`src/rtl/cdb_arbiter_if.sv`:
```
// rtl/cdb_arbiter_if.sv - FU result ports and CDB broadcast bundle for cdb_arbiter
//
// Purpose: groups the per-FU valid/ready result ports and the registered CDB
// broadcast into one bundle.
//   slave  modport : the arbiter (consumes FU results, drives fu_ready and cdb_*)
//   master modport : the FU / consumer side (drives FU results, observes fu_ready and cdb_*)
// Signals:
//   fu_valid[i], fu_tag[i], fu_wb_en[i], fu_value[i], fu_correct_predict[i] : FU i result
//   fu_ready[i]                                                             : slot i accepts
//   cdb_no_output, cdb_tag, cdb_tag_valid, cdb_value, cdb_correct_predict   : CDB broadcast
interface cdb_arbiter_if #(
    parameter int NUM_FU = 4,
    parameter int TAG_W  = 5,
    parameter int XLEN   = 32
);
    logic [NUM_FU-1:0]            fu_valid;
    logic [NUM_FU-1:0][TAG_W-1:0] fu_tag;
    logic [NUM_FU-1:0]            fu_wb_en;
    logic [NUM_FU-1:0][XLEN-1:0]  fu_value;
    logic [NUM_FU-1:0]            fu_correct_predict;
    logic [NUM_FU-1:0]            fu_ready;

    logic                         cdb_no_output;
    logic [TAG_W-1:0]             cdb_tag;
    logic                         cdb_tag_valid;
    logic [XLEN-1:0]              cdb_value;
    logic                         cdb_correct_predict;

    modport slave (
        input  fu_valid, fu_tag, fu_wb_en, fu_value, fu_correct_predict,
        output fu_ready,
        output cdb_no_output, cdb_tag, cdb_tag_valid, cdb_value, cdb_correct_predict
    );

    modport master (
        output fu_valid, fu_tag, fu_wb_en, fu_value, fu_correct_predict,
        input  fu_ready,
        input  cdb_no_output, cdb_tag, cdb_tag_valid, cdb_value, cdb_correct_predict
    );
endinterface

```
`src/rtl/cdb_arbiter.sv`:
```
// rtl/cdb_arbiter.sv - round-robin Common Data Bus arbiter with one holding slot per FU
//
// Purpose: each FU result port owns a one-entry slot; full slots are granted
// round-robin, one per cycle, into a registered CDB broadcast. A squash drops
// every pending result; reset clears everything asynchronously.
// Ports:
//   clock  : rising-edge clock
//   reset  : asynchronous active-high reset
//   squash : synchronous flush of all slots and of the next broadcast
//   bus    : cdb_arbiter_if.slave (FU result ports in, fu_ready and CDB out)
module cdb_arbiter #(
    parameter int NUM_FU = 4,
    parameter int TAG_W  = 5,
    parameter int XLEN   = 32
) (
    input  logic         clock,
    input  logic         reset,
    input  logic         squash,
    cdb_arbiter_if.slave bus
);
    localparam int PTR_W = (NUM_FU > 1) ? $clog2(NUM_FU) : 1;

    // Holding slots
    logic [NUM_FU-1:0]            full_q, full_d;
    logic [NUM_FU-1:0][TAG_W-1:0] tag_q, tag_d;
    logic [NUM_FU-1:0]            wb_en_q, wb_en_d;
    logic [NUM_FU-1:0][XLEN-1:0]  value_q, value_d;
    logic [NUM_FU-1:0]            cp_q, cp_d;

    logic [PTR_W-1:0]             rr_ptr_q, rr_ptr_d;

    // CDB output register
    logic                         out_no_output_q, out_no_output_d;
    logic [TAG_W-1:0]             out_tag_q, out_tag_d;
    logic                         out_tag_valid_q, out_tag_valid_d;
    logic [XLEN-1:0]              out_value_q, out_value_d;
    logic                         out_cp_q, out_cp_d;

    logic [NUM_FU-1:0]            grant;
    logic                         any_grant;
    logic [PTR_W-1:0]             grant_idx;
    logic [PTR_W:0]               scan_sum;
    logic [PTR_W-1:0]             scan_idx;
    logic [NUM_FU-1:0]            ready;

    // Search upward from rr_ptr, wrapping; scan_sum never exceeds 2*NUM_FU-2
    // so one conditional subtraction is enough to reduce it modulo NUM_FU.
    always_comb begin
        grant     = '0;
        any_grant = 1'b0;
        grant_idx = '0;
        scan_sum  = '0;
        scan_idx  = '0;
        for (int k = 0; k < NUM_FU; k++) begin
            scan_sum = {1'b0, rr_ptr_q} + (PTR_W+1)'(k);
            if (scan_sum >= (PTR_W+1)'(NUM_FU)) begin
                scan_sum = scan_sum - (PTR_W+1)'(NUM_FU);
            end
            scan_idx = scan_sum[PTR_W-1:0];
            if (!any_grant && full_q[scan_idx]) begin
                any_grant       = 1'b1;
                grant_idx       = scan_idx;
                grant[scan_idx] = 1'b1;
            end
        end
    end

    // A granted slot may accept a new result at the same edge it drains,
    // which lets a lone FU sustain one result per cycle.
    always_comb begin
        ready   = '0;
        full_d  = full_q;
        tag_d   = tag_q;
        wb_en_d = wb_en_q;
        value_d = value_q;
        cp_d    = cp_q;
        for (int i = 0; i < NUM_FU; i++) begin
            ready[i] = !squash && (!full_q[i] || grant[i]);
            if (squash) begin
                full_d[i] = 1'b0;
            end else if (bus.fu_valid[i] && ready[i]) begin
                full_d[i]  = 1'b1;
                tag_d[i]   = bus.fu_tag[i];
                wb_en_d[i] = bus.fu_wb_en[i];
                value_d[i] = bus.fu_value[i];
                cp_d[i]    = bus.fu_correct_predict[i];
            end else if (grant[i]) begin
                full_d[i] = 1'b0;
            end
        end
    end

    // Squash freezes the pointer even if a slot would have been granted.
    always_comb begin
        rr_ptr_d = rr_ptr_q;
        if (!squash && any_grant) begin
            if (grant_idx == PTR_W'(NUM_FU - 1)) begin
                rr_ptr_d = '0;
            end else begin
                rr_ptr_d = grant_idx + PTR_W'(1);
            end
        end
    end

    // Idle broadcast keeps correct_predict at 1 so the ROB never sees a
    // phantom mispredict.
    always_comb begin
        out_no_output_d = 1'b1;
        out_tag_d       = '0;
        out_tag_valid_d = 1'b0;
        out_value_d     = '0;
        out_cp_d        = 1'b1;
        if (!squash && any_grant) begin
            out_no_output_d = 1'b0;
            out_tag_d       = tag_q[grant_idx];
            out_tag_valid_d = wb_en_q[grant_idx];
            out_value_d     = value_q[grant_idx];
            out_cp_d        = cp_q[grant_idx];
        end
    end

    always_ff @(posedge clock or posedge reset) begin
        if (reset) begin
            full_q          <= '0;
            tag_q           <= '0;
            wb_en_q         <= '0;
            value_q         <= '0;
            cp_q            <= '0;
            rr_ptr_q        <= '0;
            out_no_output_q <= 1'b1;
            out_tag_q       <= '0;
            out_tag_valid_q <= 1'b0;
            out_value_q     <= '0;
            out_cp_q        <= 1'b1;
        end else begin
            full_q          <= full_d;
            tag_q           <= tag_d;
            wb_en_q         <= wb_en_d;
            value_q         <= value_d;
            cp_q            <= cp_d;
            rr_ptr_q        <= rr_ptr_d;
            out_no_output_q <= out_no_output_d;
            out_tag_q       <= out_tag_d;
            out_tag_valid_q <= out_tag_valid_d;
            out_value_q     <= out_value_d;
            out_cp_q        <= out_cp_d;
        end
    end

    assign bus.fu_ready            = ready;
    assign bus.cdb_no_output       = out_no_output_q;
    assign bus.cdb_tag             = out_tag_q;
    assign bus.cdb_tag_valid       = out_tag_valid_q;
    assign bus.cdb_value           = out_value_q;
    assign bus.cdb_correct_predict = out_cp_q;
endmodule
```
`src/flat_wrapper.sv`:
```
// flat-port wrapper written by rule: the top's interface ports become plain ports
module cdb_arbiter_flat 
#(
    parameter int NUM_FU = 4,
    parameter int TAG_W  = 5,
    parameter int XLEN   = 32
)
  (clock, reset, squash, bus_fu_valid, bus_fu_tag, bus_fu_wb_en, bus_fu_value, bus_fu_correct_predict, bus_fu_ready, bus_cdb_no_output, bus_cdb_tag, bus_cdb_tag_valid, bus_cdb_value, bus_cdb_correct_predict);
  cdb_arbiter_if #(.NUM_FU(NUM_FU), .TAG_W(TAG_W), .XLEN(XLEN)) bus_i ();
  input  logic clock;
  input  logic reset;
  input  logic squash;
  input wire logic [$bits(bus_i.fu_valid)-1:0] bus_fu_valid;
  input wire logic [$bits(bus_i.fu_tag)-1:0] bus_fu_tag;
  input wire logic [$bits(bus_i.fu_wb_en)-1:0] bus_fu_wb_en;
  input wire logic [$bits(bus_i.fu_value)-1:0] bus_fu_value;
  input wire logic [$bits(bus_i.fu_correct_predict)-1:0] bus_fu_correct_predict;
  output wire logic [$bits(bus_i.fu_ready)-1:0] bus_fu_ready;
  output wire logic [$bits(bus_i.cdb_no_output)-1:0] bus_cdb_no_output;
  output wire logic [$bits(bus_i.cdb_tag)-1:0] bus_cdb_tag;
  output wire logic [$bits(bus_i.cdb_tag_valid)-1:0] bus_cdb_tag_valid;
  output wire logic [$bits(bus_i.cdb_value)-1:0] bus_cdb_value;
  output wire logic [$bits(bus_i.cdb_correct_predict)-1:0] bus_cdb_correct_predict;
  assign bus_i.fu_valid = bus_fu_valid;
  assign bus_i.fu_tag = bus_fu_tag;
  assign bus_i.fu_wb_en = bus_fu_wb_en;
  assign bus_i.fu_value = bus_fu_value;
  assign bus_i.fu_correct_predict = bus_fu_correct_predict;
  assign bus_fu_ready = bus_i.fu_ready;
  assign bus_cdb_no_output = bus_i.cdb_no_output;
  assign bus_cdb_tag = bus_i.cdb_tag;
  assign bus_cdb_tag_valid = bus_i.cdb_tag_valid;
  assign bus_cdb_value = bus_i.cdb_value;
  assign bus_cdb_correct_predict = bus_i.cdb_correct_predict;
  cdb_arbiter #(.NUM_FU(NUM_FU), .TAG_W(TAG_W), .XLEN(XLEN)) u_core (.clock(clock), .reset(reset), .squash(squash), .bus(bus_i));
endmodule
```
`config.mk`:
```
export PLATFORM = ihp-sg13g2
export DESIGN_NAME = cdb_arbiter_flat
export DESIGN_NICKNAME = d
export VERILOG_FILES = /design/src/rtl/cdb_arbiter_if.sv /design/src/rtl/cdb_arbiter.sv /design/src/flat_wrapper.sv
export SDC_FILE = /design/constraint.sdc
export NUM_CORES = 1
export LEC_CHECK = 0
export BUFFER_PORTS_ARGS = -buffer_cell sg13g2_buf_4
export CAP_MARGIN = 20
export CORE_ASPECT_RATIO = 1.1
export CORE_UTILIZATION = 55
export DETAILED_ROUTE_END_ITERATION = 10
export PLACE_DENSITY = 0.78
export SLEW_MARGIN = 0
export SYNTH_ARGS = -nofsm -noshare
export SYNTH_HDL_FRONTEND = slang
export SYNTH_SLANG_ARGS = --single-unit
```
`constraint.sdc`:
```
create_clock -name clock -period 5.9 [get_ports clock]
set_input_delay 0.885 -clock clock [delete_from_list [all_inputs] [get_ports clock]]
set_output_delay 0.885 -clock clock [all_outputs]
set_load 0.03 [all_outputs]
```
==> impl_metrics.toml, run 1 <==
[status]
status = "finished, final reports clean"

[clock_network]
clock_latency_ns = 0.29
cts_root_buffer = "buf_8"
cts_resized = 0
ctsHoldBuffers = 0
cts_setup_buffers = 0
cts.sinks = 202
cts_buffer_depth = 3
clk_pin_slew_ns = 0.03
cts.htree.levels = 2
numCtsBuffers = 31
cts_tree = "done"

[timing]
max_freq_mhz = 426
min_period_over_period_pct = 39.8
slew_headroom_pct = 79.4
hold_viol = 0
slew_viol_final = 0
fin_worst_skew_ns = 0.00596
tightest_slew_ns = 0.515
min_period_ns = 2.35
finalSetupTns_ns = 0
rsz0062_at_grt = "false"
setup_viol = 0
drv_fanout = 0

[floorplan]
ioPinCount = 207
die_h_um = 218
initial_utilization_pct = 56.8
die_w_um = 201
tap_cells = 0
fp-row-count = 47
die_area_um2 = 43800
core_area_um2 = 29400

[yosys]
syn_inst = 702
synth_fp_nets = 865
ys_seq_elements = 202
yosysSeqAreaShare_pct = 59.3
mappedNetlistArea_um2 = 16700
yosysWarnings = 1
syn_avg_cell_area_um2 = 23.8
ys_types = 29

[worst_setup_path]
end_kind = "asynchronous set/reset pin"
crit_start = "reset"
cp.required_ns = 6.02
worstPathMaxFanout = 8
start_kind = "primary input"
critical_path_class = "in2async"
reg2reg_from = "u_core.rr_ptr_q[1]$_DFFE_PP0P_"
setup.worst_path.end = "u_core.tag_q[12]$_DFFE_PP0P_"
critPathArrivalTime_ns = 2.47
worst-r2r-setup-slack_ns = 3.75
r2r-end = "u_core.value_q[82]$_DFFE_PP0P_"
worstRegToRegCells = 8

[detailed_routing]
num_vias = 6940
drt-vias-per-instance = 7.02
ant_nets = 0
post_drt_wl_per_cell_um = 35.5
firstDrtPassIters = 5
drc_errors = 0
wl_um = 35100
drtIter0Drc = 642

[power]
swShare_pct = 19.1
internal_power_mw = 3.22
p_leak_nw = 738
peakVddDrop_mv = 1.72
clkPwrFrac_pct = 29.0
p_switching_mw = 0.761
p_comb_share_pct = 14.0
pwr_density_cell_nw_per_um2 = 191
seqPwrFrac_pct = 57.0

[finish]
fill_cells = 1167
drive_above_1_share_pct = 24.8
syn_to_final_growth_pct = 24.6
fin_nets = 1151
stdcell_count = 989
multi_input_area_um2 = 5500
finalCoreUtilization_pct = 70.7
seqCellArea_um2 = 9900
antennaDiodeCount = 0

[global_routing]
overflow = 0
grt_max_degree = 9
antenna_found_initial = 0
grt_usage_pct = 10.5
grt_pass1_wl_um = 53100
grt_pass1_vias = 7177

[placed_design]
dpl.hpwl_um = 28100
place.gp.congestion = 0.567
io_buffers = 206
numPlacedInstances = 955

[worst_hold_path]
hold_class = "reg2reg"

[flow_run]
drv_cap = 0
## synthesized netlist by cell type (all sizes together)
| library cell | instances | area (um2) |
|---|---|---|
| dfrbpq | 202 | 9900 |
| nand4 | 192 | 2090 |
| mux2 | 156 | 2830 |
| buf | 81 | 1240 |
| a21oi | 15 | 142 |
| inv | 12 | 68.9 |
| o21ai | 8 | 72.6 |
| nor2 | 7 | 50.8 |
| nor2b | 6 | 54.4 |
| nand2 | 4 | 32.7 |
| a21o | 3 | 38.1 |
| nand3b | 3 | 38.1 |
| nand3 | 2 | 18.1 |
| nor4 | 2 | 21.8 |
| or2 | 2 | 18.1 |
| a221oi | 1 | 14.5 |
| a22oi | 1 | 10.8 |
| and2 | 1 | 9.07 |
| and3 | 1 | 12.7 |
| nand2b | 1 | 14.5 |
| or3 | 1 | 12.7 |
| or4 | 1 | 14.5 |
## final cells by class
type,count,share of cell area (%)
timing repair buffer,334,18.8
clock buffer,34,6.89
sequential,202,47.5
inverter,12,0.331
multi-input combinational,407,26.4
## cell usage in the layout (no fill, tap or decap)
master,Yosys,layout
a21o_1,3,3
a21oi_1,14,14
a21oi_2,1,1
a221oi_1,1,1
a22oi_1,1,1
and2_1,1,1
and3_1,1,1
buf_1,19,128
buf_16,6,29
buf_4,16,206
buf_8,16,5
dfrbpq_1,202,202
inv_1,10,10
inv_2,2,2
mux2_1,156,156
nand2_1,3,3
nand2_2,1,1
nand2b_2,1,1
nand3_1,2,2
nand3b_1,3,3
nand4_1,192,192
nor2_1,7,7
nor2b_1,6,6
nor4_1,2,2
o21ai_1,8,8
or2_1,2,2
or3_1,1,1
or4_1,1,1
## worst max-delay path, stage by stage
cell and delay, ns:
buf_4 0.06, inv_1 0.14, buf_1 0.22, buf_1 0.24
buf_1 0.23, buf_1 0.22, buf_1 0.24, buf_1 0.23
## power groups by stage
| stage | Clock [mW] | Combinational, mW | Sequential (mW) |
|---|---|---|---|
| 2_1_floorplan | 0 | 0.355 | 2.31 |
| 3_3_place_gp | 0 | 0.533 | 2.28 |
| 3_5_place_dp | 0 | 0.552 | 2.28 |
| 4_1_cts | 1.16 | 0.557 | 2.27 |
| 5_1_grt | 1.21 | 0.601 | 2.29 |
| 6_report | 1.15 | 0.558 | 2.27 |
## state kept, by name (all words and copies together) (netlist names)
signal,count
u_core.bus.cdb_correct_predict,1
u_core.bus.cdb_no_output,1
u_core.bus.cdb_tag,5
u_core.bus.cdb_tag_valid,1
u_core.bus.cdb_value,32
u_core.cp_q,4
u_core.full_q,4
u_core.rr_ptr_q,2
u_core.tag_q,20
u_core.value_q,128
u_core.wb_en_q,4
## cell families after synthesis
| kind of cell | after synthesis | synth area share (%) |
|---|---|---|
| simple gates | 223 | 14.3 |
| flops | 202 | 59.3 |
| buf+inv | 93 | 7.82 |
| mux | 156 | 17.0 |
| compound gates | 28 | 1.66 |
## how the worst min path moves through the flow
| stage | startpoint | end | cells past startpoint |
|---|---|---|---|
| 6_report | u_core.value_q[126]$_DFFE_PP0P_ | u_core.value_q[126]$_DFFE_PP0P_ | 1 |
| 5_1_grt | u_core.value_q[127]$_DFFE_PP0P_ | u_core.value_q[127]$_DFFE_PP0P_ | 1 |
| 4_1_cts | u_core.value_q[63]$_DFFE_PP0P_ | u_core.value_q[63]$_DFFE_PP0P_ | 1 |
| 3_5_place_dp | u_core.value_q[84]$_DFFE_PP0P_ | u_core.value_q[84]$_DFFE_PP0P_ | 1 |
| 3_3_place_gp | u_core.value_q[42]$_DFFE_PP0P_ | u_core.value_q[42]$_DFFE_PP0P_ | 1 |
| 2_1_floorplan | u_core.cp_q[1]$_DFFE_PP0P_ | u_core.cp_q[1]$_DFFE_PP0P_ | 1 |
## layer usage
layer | GRT usage [%] | share of wire (%) | wire length [um] | vias up
Metal1 | - | - | - | 3410
Metal5 | 0 | 0.15 | 51 | -
Metal4 | 0.178 | 3.6 | 1250 | 6
Metal2 | 26.9 | 54 | 18900 | 3270
Metal3 | 15.8 | 42 | 14900 | 254
## stage by stage
step	power, mW	cell area [um2]	setup slack [ns]	hold WS [ns]
after floorplan	2.67	16700	1.38	0.298
after global placement	2.81	19400	3.34	0.308
after detailed placement	2.84	19400	3.23	0.310
after CTS	3.99	20800	3.54	0.318
after global routing	4.10	20800	3.43	0.323
final	3.98	20800	3.55	0.314
No activity file was read; power rests on OpenSTA's default activity.
==> run 2, diff against run 1 <==
Clock period 5.9 ns to 2.4 ns, I/O delays scaled along.
==> run 2 against run 1 <==
Largest power group unchanged; first-iteration DRC count fell by 9.3%; die area unchanged; largest cell class unchanged; global-route usage barely moved; total power grew 150%; critical endpoint is now u_core.bus.cdb_value[8]$_DFF_PP0_; hold slack lost 0.062 ns; clock power grew 150%.
==> impl_metrics.toml, run 2 (synthesis results as in run 1) <==
[global_routing]
grt_usage_pct = 10.4
overflow = 0
grt_pass1_wl_um = 53200
grt_max_degree = 9
grt_pass1_vias = 7250
antenna_found_initial = 0

[floorplan]
die_area_um2 = 43800
tap_cells = 0
fp-row-count = 47
initial_utilization_pct = 56.8
die_h_um = 218
ioPinCount = 207
core_area_um2 = 29400
die_w_um = 201

[finish]
finalCoreUtilization_pct = 71.3
final_cell_mix = "buf_4, dfrbpq_1, nand4_1, mux2_1, buf_1"
layout_commonest_cell = "buf_4"
drive_above_1_share_pct = 25.6
syn_to_final_growth_pct = 25.6
antennaDiodeCount = 0
top_register = "u_core.value_q"
fin_nets = 1167
fin_area_um2 = 21000
largest_reg_flops = 128
stdcell_count = 1005

[detailed_routing]
ant_nets = 0
firstDrtPassIters = 5
wl_um = 35200
drt-vias-per-instance = 6.97
wl_metal3_um = 15500
metal2_length_um = 18600
top_layer_used = "Metal5"
wl_metal4_um = 1150
num_vias = 7001
drc_errors = 0
post_drt_wl_per_cell_um = 35.0
drtIter0Drc = 582

[placed_design]
dpl-instance-area_um2 = 19500
place.gp.congestion = 0.572
dp_slack_ns = 0.583
numPlacedInstances = 971
dpl.hpwl_um = 28600
io_buffers = 206

[worst_setup_path]
critPathArrivalTime_ns = 2.00
cp.required_ns = 2.56
critical_path_class = "reg2reg"
worstPathMaxFanout = 8
end_kind = "register"
start_kind = "register"
worst-r2r-setup-slack_ns = 0.56

[flow_run]
drv_cap = 0

[timing]
slew_headroom_pct = 84.7
tightest_slew_ns = 0.383
slew_viol_final = 0
hold_viol = 0
min_period_ns = 1.84
min_period_over_period_pct = 76.7
fin_worst_skew_ns = 0.00356
drv_fanout = 0
fin_ws_ns = 0.560
rsz0062_at_grt = "false"
setup_viol = 0
max_freq_mhz = 544
finalSetupTns_ns = 0

[clock_network]
cts_setup_buffers = 0
cts.htree.levels = 2
cts_root_buffer = "buf_8"
clock_latency_ns = 0.29
numCtsBuffers = 31
cts_buffer_depth = 3
clk_pin_slew_ns = 0.03
cts_tree = "done"
cts_resized = 0
ctsHoldBuffers = 0
cts.sinks = 202

[power]
pwr_density_cell_nw_per_um2 = 467
peakVddDrop_mv = 4.68
p_leak_nw = 714

[status]
status = "finished, final reports clean"

[worst_hold_path]
hold_class = "in2reg"
run 2: changes by cell type in the layout (fill, tap and decap cells not counted), sizes merged:
cell,delta
buf,+16
run 2: layout make-up:
type                            instances  area, um2
Clock buffer                           34       1430
Sequential cell                       202       9900
Multi-Input combinational cell        407       5500
Timing Repair Buffer                  350       4080
Inverter                               12       70.8
Fill cell                            1239       8450
run 2: worst paths after layout:
kind                       cells after the start                       startpoint                                 to
max                                            9   u_core.rr_ptr_q[0]$_DFFE_PP0P_  u_core.bus.cdb_value[8]$_DFF_PP0_
min                                            3                  bus_fu_valid[1]       u_core.full_q[1]$_DFFE_PP0P_
max reg2reg                                    9   u_core.rr_ptr_q[0]$_DFFE_PP0P_  u_core.bus.cdb_value[8]$_DFF_PP0_
min reg2reg                                    1  u_core.value_q[127]$_DFFE_PP0P_    u_core.value_q[127]$_DFFE_PP0P_
max in group asynchronous                      5                            reset     u_core.value_q[49]$_DFFE_PP0P_
min in group asynchronous                      3                            reset         u_core.cp_q[3]$_DFFE_PP0P_
run 2: worst max-delay path, cell delays in order (launching register included):
cell	delay (ns)
dfrbpq_1	0.25
buf_1	0.18
nand2b_2	0.15
a21oi_2	0.10
nor2_1	0.32
buf_2	0.23
buf_8	0.11
buf_2	0.12
nand4_1	0.16
nand4_1	0.09
run 2: metrics by stage:
stage,power [mW],hold slack [ns]
2_1_floorplan,6.52,0.298
3_3_place_gp,6.93,0.308
3_5_place_dp,6.99,0.311
4_1_cts,9.82,0.235
5_1_grt,10.1,0.227
6_report,9.80,0.252
run 2: routing by layer:
layer   vias up  track usage [%]
Metal5        -                0
Metal4        2            0.237
Metal3      236             16.4
Metal2     3319             26.0
Metal1     3444                -
run 2: where the power goes:
| part | internal (mW) | total (mW) | switching (mW) |
|---|---|---|---|
| combinational | 0.699 | 1.39 | 0.687 |
| sequential | 5.34 | 5.58 | 0.236 |
| clock | 1.90 | 2.83 | 0.936 |
==> run 3, diff against run 2 <==
Settings changed: ABC_AREA set to 1, CORE_UTILIZATION 55 to 51, PLACE_DENSITY 0.78 to 0.75.
Clock period 2.4 ns to 1.5 ns, I/O delays scaled along.
==> run 3 against run 2 <==
The run now ends with negative setup slack unresolved; sequential share of layout area shrank 9.5 points; utilization grew 2.7 points; synthesized cell count grew 66%; highest routed layer unchanged; total power grew to 2.8 times the previous value; via count grew 41%; clock skew grew 0.0046 ns.
==> impl_metrics.toml, run 3 <==
[placed_design]
dpl.hpwl_um = 36800
numPlacedInstances = 1515
io_buffers = 206
place.gp.congestion = 0.550
dp_slack_ns = -0.300
dpl-instance-area_um2 = 23000

[floorplan]
die_h_um = 234
initial_utilization_pct = 51.8
tap_cells = 0
fp-row-count = 52
die_area_um2 = 50600
die_w_um = 216
core_area_um2 = 35500
ioPinCount = 207

[timing]
drv_fanout = 0
max_freq_mhz = 534
tightest_slew_ns = 0.241
hold_viol = 0
slew_headroom_pct = 90.4
min_period_ns = 1.87
fin_worst_skew_ns = 0.00821
slew_viol_final = 0
setup_viol = 204
min_period_over_period_pct = 125
rsz0062_at_grt = "true"
fin_ws_ns = -0.372

[yosys]
yosysMostFrequentCell = "nand2_1"
ys_seq_elements = 202
synth_top_cell_by_area = "dfrbpq_1"
syn_inst = 1165
yosysSeqAreaShare_pct = 53.8
synth_fp_nets = 1328
yosysTopAreaCellShare_pct = 53.8
ys_top_cells_by_count = "nand2_1, dfrbpq_1, nand4_1, nand2b_1, nand3_1"
synth_ff_type = "dfrbpq_1"
mappedNetlistArea_um2 = 18400
syn_avg_cell_area_um2 = 15.8
ys_types = 27
yosysWarnings = 1
yosys-top-cells-area = "dfrbpq_1, nand2_1, nand4_1, nand2b_1, nand3_1"

[finish]
largest_reg_flops = 128
fin_area_um2 = 26300
top_register = "u_core.value_q"
drive_above_1_share_pct = 35.0
stdcell_count = 1581
final_cell_mix = "buf_4, nand2_1, dfrbpq_1, nand4_1, nand2b_1"
fin_nets = 1743
finalCoreUtilization_pct = 74.0
syn_to_final_growth_pct = 42.7
layout_commonest_cell = "buf_4"
antennaDiodeCount = 0

[power]
seqPwrFrac_pct = 39.4
peakVddDrop_mv = 19.0
pwr_density_cell_nw_per_um2 = 1030
p_leak_nw = 839
p_comb_share_pct = 43.6
swShare_pct = 29.9
clkPwrFrac_pct = 17.1
total_power_mw = 27.1
internal_power_mw = 19.0
p_switching_mw = 8.10

[clock_network]
cts.htree.levels = 2
clk_pin_slew_ns = 0.03
cts_tree = "done"
cts_root_buffer = "buf_8"
numCtsBuffers = 31
clock_latency_ns = 0.30
cts.sinks = 202
cts_buffer_depth = 3

[worst_setup_path]
end_kind = "output pin"
critical_path_class = "reg2out"
worstPathMaxFanout = 7
cp.required_ns = 1.27
start_kind = "register"
critPathArrivalTime_ns = 1.65

[detailed_routing]
wl_metal3_um = 20100
ant_nets = 0
drt-vias-per-instance = 6.24
firstDrtPassIters = 4
drtIter0Drc = 942
drc_errors = 0
post_drt_wl_per_cell_um = 30.6
metal2_length_um = 25700
wl_metal4_um = 2490
wl_um = 48400
num_vias = 9858
top_layer_used = "Metal5"

[global_routing]
grt_max_degree = 9
antenna_found_initial = 0
grt_usage_pct = 12.3
grt_pass1_vias = 10000
overflow = 0
grt_pass1_wl_um = 72400

[status]
status = "finished with violations"
violations = "negative setup slack"

[worst_hold_path]
hold_class = "in2reg"

[flow_run]
drv_cap = 0
-- run 3: cell count changes in the layout (fill, tap and decap cells not counted), sizes merged, moves of 36 or more --
cell,previous run,this run
a21oi,15,51
buf,384,527
mux2,156,0
nand2,4,353
nand2b,1,153
nand3,2,85
-- run 3: routing by layer --
| metal | up-vias | track usage (%) |
|---|---|---|
| Metal5 | - | 0 |
| Metal4 | 2 | 0.598 |
| Metal3 | 377 | 18.3 |
| Metal2 | 4574 | 31.9 |
| Metal1 | 4905 | - |
-- run 3: path summary, 6_finish.rpt --
kind,start,to,slack (ns),depth (start not counted)
max,u_core.rr_ptr_q[0]$_DFFE_PP0P_,bus_fu_ready[3],-0.37,12
min,squash,u_core.full_q[3]$_DFFE_PP0P_,0.09,2
max reg2reg,u_core.rr_ptr_q[0]$_DFFE_PP0P_,u_core.value_q[94]$_DFFE_PP0P_,-0.32,16
min reg2reg,u_core.value_q[30]$_DFFE_PP0P_,u_core.value_q[30]$_DFFE_PP0P_,0.28,2
max in group asynchronous,reset,u_core.value_q[52]$_DFFE_PP0P_,0.78,4
min in group asynchronous,reset,u_core.rr_ptr_q[0]$_DFFE_PP0P_,0.26,3
-- run 3: final cells by class --
class,instances,area (um2)
clock buffer,34,1430
fill,1477,9220
inverter,20,125
multi-input combinational,832,7830
sequential,202,9900
timing repair buffer,493,6970
-- run 3: power by group through the flow --
| stage | combinational (mW) | sequential, mW | clock [mW] |
|---|---|---|---|
| after global placement | 9.40 | 10.6 | 0 |
| final | 11.8 | 10.7 | 4.62 |
| after CTS | 10.9 | 10.6 | 4.63 |
| after floorplan | 5.47 | 10.6 | 0 |
| after global routing | 12.7 | 10.8 | 4.81 |
| after detailed placement | 9.65 | 10.6 | 0 |
-- run 3: stage by stage --
step | hold slack [ns] | TNS, ns
after CTS | 0.0770 | -34.60
after global placement | 0.273 | -24.79
after detailed placement | 0.275 | -39.48
after floorplan | 0.262 | -0.398
final | 0.0887 | -45.48
after global routing | 0.0704 | -70.91
-- run 3: timing repair --
item	CTS	global route
hold buffers	0	0
pin swaps	32	23
setup buffers	36	12
setup endpoints to repair	204	204
resized for setup	133	120
-- run 3: worst max-delay path, cell delays in order, from the launching register on --
cell and delay [ns]:
dfrbpq_2 0.23, buf_8 0.10, xor2_1 0.13, nor2_2 0.07, nor2_2 0.12, nand2_2 0.07, buf_1 0.08, nand2_1 0.03
nor2b_2 0.14, nand2_2 0.09, buf_1 0.08, a21oi_2 0.10, buf_8 0.11
-- run 3: cell families (layout without fill, tap and decap cells) --
logic type                count (synthesis)  count (layout)  share of synthesized area (%)
and+or+nand+nor                         776             776                           36.9
DFF                                     202             202                           53.8
AOI/OAI and AO/OA                        54              54                           2.67
buffers and inverters                   131             547                           6.50
xor gates and xnor gates                  2               2                          0.158
